<file path="config.mk">
export PLATFORM = ihp-sg13g2
export DESIGN_NAME = fetch_stage_flat
export DESIGN_NICKNAME = d
export VERILOG_FILES = /design/src/rtl/fetch_pkg.sv /design/src/rtl/fetch_if.sv /design/src/rtl/fetch_hold_buffer.sv /design/src/rtl/fetch_stage.sv /design/src/flat_wrapper.sv
export SDC_FILE = /design/constraint.sdc
export NUM_CORES = 1
export LEC_CHECK = 0
export ABC_AREA = 0
export BUFFER_PORTS_ARGS = -buffer_cell sg13g2_buf_2
export CAP_MARGIN = 10
export CELL_PAD_IN_SITES_DETAIL_PLACEMENT = 1
export CELL_PAD_IN_SITES_GLOBAL_PLACEMENT = 1
export CORE_UTILIZATION = 48
export CTS_BUF_LIST = sg13g2_buf_16
export DETAILED_ROUTE_END_ITERATION = 10
export GPL_TIMING_DRIVEN = 0
export MAX_ROUTING_LAYER = Metal4
export PLACE_DENSITY_LB_ADDON = 0.1
export SYNTH_ARGS = -nofsm -noshare
export SYNTH_HDL_FRONTEND = slang
export SYNTH_SLANG_ARGS = --single-unit
</file>
<file path="constraint.sdc">
create_clock -name clk -period 6.9 [get_ports clk]
set_input_delay 1.38 -clock clk [delete_from_list [all_inputs] [get_ports clk]]
set_output_delay 1.38 -clock clk [all_outputs]
set_load 0.03 [all_outputs]
</file>
<file path="src/rtl/fetch_pkg.sv">
// Shared definitions for the instruction-fetch stage: FSM state encoding and the bubble opcode.
package fetch_pkg;

  typedef enum logic [1:0] {
    REQ   = 2'd0,
    HOLD  = 2'd1,
    DRAIN = 2'd2
  } fetch_state_t;

  // sll $0,$0,0 doubles as the bubble written into IF/ID
  localparam logic [31:0] NOP_INSTR = 32'h0000_0000;

endpackage

</file>
<file path="src/rtl/fetch_if.sv">
// Instruction-memory request/response channel between the fetch stage (master) and memory (slave).
interface fetch_if #(
  parameter int PC_SIZE = 8
);

  logic               InstrReq;
  logic [PC_SIZE-1:0] InstrAddr;
  logic               InstrReady;
  logic [31:0]        InstrRdata;

  modport master (
    output InstrReq,
    output InstrAddr,
    input  InstrReady,
    input  InstrRdata
  );

  modport slave (
    input  InstrReq,
    input  InstrAddr,
    output InstrReady,
    output InstrRdata
  );

endinterface

</file>
<file path="src/rtl/fetch_hold_buffer.sv">
// Single-entry holding register that captures an instruction returned while decode is stalled.
module fetch_hold_buffer
  import fetch_pkg::*;
#(
  parameter int PC_SIZE = 8
) (
  input  logic               clk,
  input  logic               rst,
  input  logic               load,
  input  logic               clear,
  input  logic [31:0]        instr_in,
  input  logic [PC_SIZE-1:0] pcplus1_in,
  output logic [31:0]        instr,
  output logic [PC_SIZE-1:0] pcplus1,
  output logic               valid
);

  always_ff @(posedge clk or posedge rst) begin
    if (rst) begin
      instr   <= NOP_INSTR;
      pcplus1 <= '0;
      valid   <= 1'b0;
    end else if (load) begin
      instr   <= instr_in;
      pcplus1 <= pcplus1_in;
      valid   <= 1'b1;
    end else if (clear) begin
      valid   <= 1'b0;
    end
  end

endmodule

</file>
<file path="src/rtl/fetch_stage.sv">
// Instruction-fetch stage: owns the PC, runs the memory handshake and drives the IF/ID register.
// Optional performance counters are enabled by defining FETCH_PERF_CNT_EN.
module fetch_stage
  import fetch_pkg::*;
#(
  parameter int                 PC_SIZE  = 8,
  parameter logic [PC_SIZE-1:0] RESET_PC = '0
) (
  input  logic               clk,
  input  logic               rst,
  input  logic               StallD,
  input  logic               PCSrcD,
  input  logic [PC_SIZE-1:0] PCBranchD,
  fetch_if.master            mem,
  output logic [31:0]        InstrD,
  output logic [PC_SIZE-1:0] PCPlus1D,
  output logic               ValidD
`ifdef FETCH_PERF_CNT_EN
  ,
  output logic [31:0]        BubbleCnt,
  output logic [31:0]        RedirectCnt
`endif
);

  fetch_state_t       state, state_next;
  logic [PC_SIZE-1:0] pcf, pc_next, pcplus1f;
  logic [PC_SIZE-1:0] addr_q, addr_next;
  logic               redirect, bubble;
  logic               id_we, id_valid;
  logic [31:0]        id_instr;
  logic [PC_SIZE-1:0] id_pcplus1;
  logic               hb_load, hb_clear, hb_valid;
  logic [31:0]        hb_instr;
  logic [PC_SIZE-1:0] hb_pcplus1;

  assign pcplus1f      = pcf + PC_SIZE'(1);
  assign redirect      = PCSrcD && !StallD;
  assign mem.InstrReq  = !rst && (state != HOLD);
  assign mem.InstrAddr = addr_q;

  fetch_hold_buffer #(.PC_SIZE(PC_SIZE)) u_hold (
    .clk        (clk),
    .rst        (rst),
    .load       (hb_load),
    .clear      (hb_clear),
    .instr_in   (mem.InstrRdata),
    .pcplus1_in (pcplus1f),
    .instr      (hb_instr),
    .pcplus1    (hb_pcplus1),
    .valid      (hb_valid)
  );

  always_ff @(posedge clk or posedge rst) begin
    if (rst) state <= REQ;
    else     state <= state_next;
  end

  always_comb begin
    state_next = state;
    pc_next    = pcf;
    bubble     = 1'b0;
    id_we      = 1'b0;
    id_instr   = NOP_INSTR;
    id_pcplus1 = PCPlus1D;
    id_valid   = 1'b0;
    hb_load    = 1'b0;
    hb_clear   = 1'b0;
    case (state)
      REQ: begin
        if (redirect) begin
          bubble  = 1'b1;
          pc_next = PCBranchD;
          if (!mem.InstrReady) state_next = DRAIN;
        end else if (mem.InstrReady && StallD) begin
          hb_load    = 1'b1;
          pc_next    = pcplus1f;
          state_next = HOLD;
        end else if (mem.InstrReady) begin
          id_we      = 1'b1;
          id_instr   = mem.InstrRdata;
          id_pcplus1 = pcplus1f;
          id_valid   = 1'b1;
          pc_next    = pcplus1f;
        end else if (!StallD) begin
          bubble = 1'b1;
        end
      end
      HOLD: begin
        if (redirect) begin
          hb_clear   = 1'b1;
          bubble     = 1'b1;
          pc_next    = PCBranchD;
          state_next = REQ;
        end else if (!StallD) begin
          hb_clear   = 1'b1;
          id_we      = 1'b1;
          id_instr   = hb_instr;
          id_pcplus1 = hb_pcplus1;
          id_valid   = hb_valid;
          state_next = REQ;
        end
      end
      DRAIN: begin
        // The stale response must still complete, so only PCF follows redirects here
        if (redirect) pc_next = PCBranchD;
        if (!StallD) bubble = 1'b1;
        if (mem.InstrReady) state_next = REQ;
      end
      default: state_next = REQ;
    endcase
    if (bubble) id_we = 1'b1;
    addr_next = (state_next == DRAIN) ? addr_q : pc_next;
  end

  always_ff @(posedge clk or posedge rst) begin
    if (rst) begin
      pcf      <= RESET_PC;
      addr_q   <= RESET_PC;
      InstrD   <= NOP_INSTR;
      PCPlus1D <= '0;
      ValidD   <= 1'b0;
    end else begin
      pcf    <= pc_next;
      addr_q <= addr_next;
      if (id_we) begin
        InstrD   <= id_instr;
        PCPlus1D <= id_pcplus1;
        ValidD   <= id_valid;
      end
    end
  end

`ifdef FETCH_PERF_CNT_EN
  always_ff @(posedge clk or posedge rst) begin
    if (rst) begin
      BubbleCnt   <= '0;
      RedirectCnt <= '0;
    end else begin
      if (bubble && (BubbleCnt != 32'hFFFF_FFFF))     BubbleCnt   <= BubbleCnt + 32'd1;
      if (redirect && (RedirectCnt != 32'hFFFF_FFFF)) RedirectCnt <= RedirectCnt + 32'd1;
    end
  end
`endif

endmodule

</file>
<file path="src/flat_wrapper.sv">
// flat-port wrapper written by rule: the top's interface ports become plain ports
module fetch_stage_flat import fetch_pkg::*;
#(
  parameter int                 PC_SIZE  = 8,
  parameter logic [PC_SIZE-1:0] RESET_PC = '0
)
  (clk, rst, StallD, PCSrcD, PCBranchD, InstrD, PCPlus1D, ValidD, mem_InstrReq, mem_InstrAddr, mem_InstrReady, mem_InstrRdata);
  fetch_if #(.PC_SIZE(PC_SIZE)) mem_i ();
  input  logic clk;
  input  logic rst;
  input  logic StallD;
  input  logic PCSrcD;
  input  logic [PC_SIZE-1:0] PCBranchD;
  output logic [31:0] InstrD;
  output logic [PC_SIZE-1:0] PCPlus1D;
  output logic ValidD;
  output wire logic [$bits(mem_i.InstrReq)-1:0] mem_InstrReq;
  output wire logic [$bits(mem_i.InstrAddr)-1:0] mem_InstrAddr;
  input wire logic [$bits(mem_i.InstrReady)-1:0] mem_InstrReady;
  input wire logic [$bits(mem_i.InstrRdata)-1:0] mem_InstrRdata;
  assign mem_InstrReq = mem_i.InstrReq;
  assign mem_InstrAddr = mem_i.InstrAddr;
  assign mem_i.InstrReady = mem_InstrReady;
  assign mem_i.InstrRdata = mem_InstrRdata;
  fetch_stage #(.PC_SIZE(PC_SIZE), .RESET_PC(RESET_PC)) u_core (.clk(clk), .rst(rst), .StallD(StallD), .PCSrcD(PCSrcD), .PCBranchD(PCBranchD), .mem(mem_i), .InstrD(InstrD), .PCPlus1D(PCPlus1D), .ValidD(ValidD));
endmodule
</file>
After elaboration in Yosys (flattened, before gate mapping)

Cells that the tools add are included.

Flip-flop bits (word level): 100
Bits of input ports: 45
Output and inout bits: 50
Logic and storage cells: 75

Add/subtract/negate cells: 1
Equal/unequal tests: 9
Multiplexer cells: 46
Reduce and logical (&&, ||, !) cells: 10

Operators by type and width:

| kind                                                  | number |
|---|---|
| 2-to-1 mux 32 bit                                     | 5 |
| 2-to-1 mux 8 bit                                      | 9 |
| one-hot mux 32 bit (2 select lines)                   | 1 |
| one-hot mux 8 bit (2 select lines)                    | 2 |
| 2-to-1 mux 1 bit                                      | 19 |
| 2-to-1 mux 2 bit                                      | 6 |
| inequality test 2 bit, second input constant          | 5 |
| adder 8 x 1 -> 8 bit, second input constant           | 1 |
| AND reduction 7 bit                                   | 1 |
| one-hot mux 2 bit (3 select lines)                    | 1 |
| equality test 2 bit, second input constant            | 2 |
| one-hot mux 1 bit (2 select lines)                    | 2 |
| nonzero test 2 bit                                    | 2 |
| logical AND 1 bit                                     | 3 |
| one-hot mux 1 bit (3 select lines)                    | 1 |
| equality test 2 x 1 -> 1 bit, second input constant   | 1 |
| zero test 1 bit                                       | 2 |
| zero test 2 bit                                       | 1 |
| inequality test 2 x 1 -> 1 bit, second input constant | 1 |
| OR reduction 2 bit                                    | 1 |

Logic depth before layout (Yosys ltp)

Gate-level depths: netlist (run 1).

Depth in word-level cells: 7
Mapped depth: 7
Mapped depth without buffers: 5

Modules after synthesis

A second synthesis (run 1) with hierarchy kept.

Cells, all modules: 403
Area, all modules: 8370.0 um^2

Modules (own cells, without submodules):

| module            | instances | cells an instance | area each (um^2) |
|---|---|---|---|
| fetch_stage       | 1         | 314               | 5383.5 |
| fetch_hold_buffer | 1         | 89                | 2986.5 |

Worst setup path after synthesis (run 1)

OpenSTA, ideal clock, no wires.

Path kind: input-to-output
From: input port rst
To: output port mem_InstrReq
Arrival time: 3.222 ns
Required time: 5.520 ns
Setup slack: 2.298 ns
Stages: 2
Path through: inv_1 -> and2_1

Longest elaborated chain between the ends: 2

Ends and longest elaborated chain:

| what               | RTL line           | source |
|---|---|---|
| start: declaration | flat_wrapper.sv:10 | `input logic rst;` |
| zero test 1 bit    | fetch_stage.sv:38  | `assign mem.InstrReq = !rst && (state != HOLD);` |
| logical AND 1 bit  | fetch_stage.sv:38  |  |
| end: declaration   | flat_wrapper.sv:17 | `output wire logic [$bits(mem_i.InstrReq)-1:0] mem_InstrReq;` |

Every way passes these cells.

Final worst setup path (run 1)

Same ends and word-level chain as after synthesis.

==> results of run 1 <==
==> kinds of logic (layout without fill, tap and decap cells) <==
family	Yosys count	after routing	synth area share, %
xor+xnor	8	8	1.42
simple gates	128	128	13.7
buf+inv	76	242	6.63
mux	7	7	1.55
flops	100	100	59.9
compound gates	138	138	16.8
==> metal layers <==
metal / global-route usage (%) / vias to the layer above
Metal4: 0 / 0
Metal1: - / 2006
Metal3: 14.0 / 51
Metal2: 26.8 / 1884
Metal5: - / -
==> worst paths after layout <==
path / startpoint / end
worst min register to register: u_core.u_hold.pcplus1[2] / u_core.u_hold.pcplus1[2]
worst max-delay path: rst / mem_InstrReq
worst min-delay path: u_core.u_hold.pcplus1[2] / u_core.u_hold.pcplus1[2]
worst max register to register: u_core.state[1] / u_core.InstrD[12]
max in group asynchronous: rst / u_core.u_hold.pcplus1[6]
min in group asynchronous: rst / u_core.u_hold.instr[6]
==> cell type report <==
| class | instances | area, um^2 |
|---|---|---|
| plain buffers | 31 | 298 |
| clock buffers | 17 | 771 |
| clock inverters | 12 | 65.3 |
| fillers | 1088 | 6540 |
| inverters | 45 | 245 |
| multi-input cells | 281 | 2740 |
| flip-flops and latches | 100 | 4900 |
| repair buffers | 137 | 1160 |
==> report_power, final <==
group | switching (mW) | internal, mW
combinational | 0.153 | 0.0905
sequential | 0.0443 | 0.931
clock | 0.179 | 0.361
total | 0.377 | 1.38
==> critical path, stage by stage <==
cell,delay (ns)
buf_2,0.06
inv_1,0.08
buf_1,0.16
buf_1,0.26
buf_1,0.26
and2_1,0.14
buf_2,0.11
==> layout by cell type (no fill, tap or decap), drive strengths merged <==
cell / n
nor2: 19
or2: 5
buf: 185
or3: 2
a22oi: 40
a221oi: 10
xnor2: 7
nor3: 12
or4: 2
o21ai: 78
and4: 3
nor4: 8
nor2b: 1
and3: 4
a21oi: 10
nand3: 8
mux2: 7
nand2b: 4
dfrbpq: 100
xor2: 1
nand4: 3
nand2: 54
and2: 3
inv: 57
==> registers in the layout, summed over array words and instances, names as in the netlist <==
signal and cells:
u_core.InstrD 32, u_core.u_hold.instr 32, u_core.PCPlus1D 8, u_core.mem.InstrAddr 8
u_core.pcf 8, u_core.u_hold.pcplus1 8, u_core.state 2, u_core.ValidD 1
u_core.u_hold.valid 1
==> per-stage QoR <==
step           util (%)  hold slack [ns]  std cells
6_report           60.9            0.286        623
5_1_grt            60.9            0.300        623
4_1_cts            60.9            0.287        623
3_5_place_dp       55.9            0.280        594
3_3_place_gp       53.9            0.272        549
2_1_floorplan         -            0.263        457
==> run metrics, run 1 <==
cell count after synthesis=457; design area=10200 um^2; Total GRT Usage=13.6%; Pwr Total=1.76 mW; peak supply drop=2.51 mV; Post-synth top cells=dfrbpq_1, o21ai_1, nand2_1; ANT nets after route=0; CTS tree=built; IO Pins=95; WL per Instance=30.9 um; initial antenna violation count=0; Post-DP Area=9340 um^2; Worst Tran Pin Value=0.469 ns; status=complete, but fails checks; routed wl Metal4=283 um; largest net degree at the start of global routing=17; slew margin rel.=81.3%; Static Leakage=415 nW; n_taps=0; synthesized flop and latch total=100; Final Worst Setup Slack=3.09 ns; drt via density=6.33; max-cap violation count=0; Die Width=166 um; first-pass GRT wire length=30300 um; WP data arrival=2.43 ns; chip height=166 um; # clock sinks=100; wl on Metal2=11000 um; Ant. Diodes=0; initial detailed-routing violation count=233; failing checks=max-fanout violations; final wirelength=19200 um; DR top layer=Metal4; Yosys top cell by area=dfrbpq_1; Metal3 wire len=7920 um; Clk Latency, worst-skew pair=0.22 ns; top cells by area in the synthesized netlist=dfrbpq_1, o21ai_1, a22oi_1, nand2_1, inv_1; drt first pass iters=4; vias in the first global route=4306; pins over their fanout limit=1; clock root buffer=buf_16; hold depth=2; Die Area=27400 um^2; final hold viol count=0; detailed placer's ending HPWL=14200 um; max-slew violations=0; Setup crit end kind=output port; Reg2Reg Depth=10; site row count=34; Power per Cell Area=173 nW/um^2; H-Tree Depth=4; fmax=262 MHz; Area Overhead vs Synth=24.4%; Setup TNS=0 ns; fin crit share=55.2%; Ys Warns=1; Buffers on Ports=92; clk_skew=0.0107 ns; Initial Utilization=48.9%; post-cts sizing count=0; DR vias=3941; share of layout cells above drive strength 1=19.6%; Final Critical Period=3.81 ns; critical path class=primary input to output port; post-synthesis sequential area ratio=59.9%; hold_buf cts=0; post-CTS setup buffers=0; area share of the largest cell type after synthesis=59.9%; flop2flop setup slack=5.11 ns; synth unique cells=30; Setup WS pre-CTS=3.09 ns; final net count=658; worst-path maximum fanout=8; Tightest Hold Check Type=flop to flop; Synth Net Count=502; gpl congestion=0.599; Post-synth top flop=dfrbpq_1; Mapped Area=8180 um^2; clock buffer count from CTS=17; DRC Markers=0; synthesized area per cell=17.9 um^2; CP required=5.52 ns; most common cell in the synthesized netlist=dfrbpq_1; clk buf depth=2; clock transition at the registers of the reported paths=0.02 ns; core area=16700 um^2; crit start category=primary input; final setup vio count=0; grt total ovfl=0; RSZ-0062 raised after global routing=no
(Power assumes the default switching activity.)
==> run 2, diff against run 1 <==
--- a/config.mk
+++ b/config.mk
@@ -10,7 +10,7 @@
 export CAP_MARGIN = 10
 export CELL_PAD_IN_SITES_DETAIL_PLACEMENT = 1
 export CELL_PAD_IN_SITES_GLOBAL_PLACEMENT = 1
-export CORE_UTILIZATION = 48
+export CORE_UTILIZATION = 44
 export CTS_BUF_LIST = sg13g2_buf_16
 export DETAILED_ROUTE_END_ITERATION = 10
 export GPL_TIMING_DRIVEN = 0
==> constraint.sdc (replaced) <==
create_clock -name clk -period 3.7 [get_ports clk]
set_input_delay 0.74 -clock clk [delete_from_list [all_inputs] [get_ports clk]]
set_output_delay 0.74 -clock clk [all_outputs]
set_load 0.03 [all_outputs]
==> run 2 against run 1 <==
  * The run still ends with max-fanout violations unresolved
  * Via count shrank 0.99%
  * Largest power group unchanged
  * Sequential share of layout area grew 0.069 points
  * Flip-flop and latch count is the same
==> run metrics, run 2 (same netlist as run 1, synthesis figures left out) <==
status=complete, but fails checks; failing checks=max-fanout violations; RSZ-0062 raised after global routing=no; Tightest Hold Check Type=flop to flop; clock group share of total power=30.9% (+0.2 points); Storage cell area=4900 um^2 (unchanged); biggest regs=u_core.InstrD (32), u_core.u_hold.instr (32); Worst Min Path Start=u_core.u_hold.instr[1]; CP Cell Sequence=buf_2 > inv_1 > buf_1 > buf_1 > buf_1 > and2_1 > buf_2; Worst path max stage delay=0.23 ns (-0.03 ns); first-pass GRT wire length=29400 um (-3.0%); # clock sinks=100 (unchanged); Worst Tran Pin Value=0.373 ns (-0.0961 ns); final wirelength=19000 um (-1.5%); CP max-delay cell=buf_1; Static Leakage=500 nW (+21%); critical path's most frequent cell=buf_1; flop2flop setup slack=2.10 ns (-3.01 ns); Area Overhead vs Synth=24.2%; WP buf/inv=6 (unchanged); clock transition at the registers of the reported paths=0.03 ns (about the same); fillcell total=1179 (+8.4%); core area=18000 um^2 (+7.5%); Crit. Startpoint=rst; max-slew violations=0 (unchanged); DRC Markers=0 (unchanged); Sw Share=21.4% (-0.070 points); area of the multi-input gates=2740 um^2 (unchanged); WL per Instance=30.5 um (-1.2%); n_taps=0 (unchanged); peak supply drop=6.37 mV (+150%); site row count=35 (+2.9%); slew margin rel.=85.1% (+3.8 points); drt via density=6.28 (-0.67%); hold_buf cts=0 (unchanged); grt total ovfl=0 (unchanged); Total GRT Usage=12.3% (-1.3 points); Seq pwr share=55.4% (about the same); Setup crit end kind=output port; max-cap violation count=0 (unchanged); CTS tree=built; worst-path maximum fanout=8 (unchanged); final core occ=56.6% (-4.3 points); critical path class=primary input to output port; clk buf depth=2 (unchanged); crit start category=primary input; final hold viol count=0 (unchanged); drt first pass iters=4 (unchanged); vias in the first global route=4220 (-2.0%); Power Internal=2.58 mW (+86%); final setup vio count=0 (unchanged); Die Width=171 um (+3.5%); initial antenna violation count=0 (unchanged); fin crit share=63.2%; final net count=656 (-0.30%); P_sw=0.700 mW (+86%); Initial Utilization=45.5% (-3.4 points); initial detailed-routing violation count=146 (-37%); Die Area=29400 um^2 (+7.1%); Power per Cell Area=322 nW/um^2 (+87%); clock buffer count from CTS=17 (unchanged); H-Tree Depth=4 (unchanged); post-cts sizing count=0 (unchanged); Buffers on Ports=92 (unchanged); fmax=428 MHz; share of layout cells above drive strength 1=19.6% (+0.063 points); largest net degree at the start of global routing=17 (unchanged); chip height=171 um (+3.5%); final hold slack=0.284 ns (-0.00140 ns); detailed placer's ending HPWL=14200 um (-0.15%); clk_skew=0.00671 ns (-0.00396 ns); Logic pwr share=13.7% (-0.2 points); commonest cells after routing, fill and taps aside=dfrbpq_1, buf_2, o21ai_1; Pwr Total=3.28 mW (+86%); Setup TNS=0 ns (unchanged); Final Critical Period=2.34 ns; WP data arrival=1.60 ns (-0.83 ns); commonest non-fill, non-tap cell in the layout=dfrbpq_1; DR vias=3902 (-0.99%); gpl congestion=0.592 (-1.2%); ANT nets after route=0 (unchanged); Ant. Diodes=0 (unchanged); pins over their fanout limit=1 (unchanged); CP required=2.96 ns (-2.56 ns); IO Pins=95 (unchanged); Reg-to-Reg Start=u_core.state[1]; Top delay family on crit path=buffers and inverters; post-CTS setup buffers=0 (unchanged); Clk Latency, worst-skew pair=0.22 ns (about the same); clock root buffer=buf_16
-- run 2: cell types whose count changed in the layout (fill, tap and decap cells not counted), sizes merged --
cell / delta
buf: -2
-- run 2: per-layer routing --
metal / vias up / wire length (um) / GRT usage [%]
Metal1: 2005 / - / -
Metal5: - / 0 / -
Metal3: 73 / 8300 / 13.7
Metal4: 0 / 398 / 0.124
Metal2: 1824 / 10300 / 22.8
-- run 2: final timing paths --
kind,depth (start not counted),end
worst max register to register,9,u_core.u_hold.instr[7]
worst min register to register,2,u_core.u_hold.instr[1]
min in group asynchronous,4,u_core.u_hold.instr[3]
max in group asynchronous,6,u_core.u_hold.instr[16]
worst min-delay path,2,u_core.u_hold.instr[1]
worst max-delay path,7,mem_InstrReq
-- run 2: worst register-to-register path: cells and delay by family (launching register included) --
| kind | cells | stage delay [ns] |
|---|---|---|
| buffers and inverters | 6 | 0.92 |
| DFF | 1 | 0.18 |
| AOI/OAI and AO/OA | 1 | 0.14 |
| and+or+nand+nor | 2 | 0.22 |
-- run 2: power by group through the flow --
stage	clock [mW]	sequential, mW	combinational, mW
after floorplan	0	1.90	0.201
after global placement	0	1.83	0.429
after detailed placement	0	1.83	0.452
after CTS	1.03	1.82	0.457
after global routing	1.07	1.83	0.496
final	1.01	1.82	0.449
-- run 2: layout make-up --
type,instances,area share (%)
Inverter,45,2.41
Timing Repair Buffer,135,11.3
Clock buffer,17,7.59
Buffer,31,2.93
Sequential cell,100,48.2
Multi-Input combinational cell,281,27.0
Clock inverter,12,0.643
-- run 2: metrics by stage --
stage / cell area (um^2) / worst slack [ns] / instances
finish: 10200 / 1.36 / 621
global route: 10200 / 1.27 / 621
CTS: 10200 / 1.35 / 621
detailed placement: 9330 / 1.36 / 592
global placement: 9020 / -0.317 / 549
floorplan: 8180 / 0.378 / 457
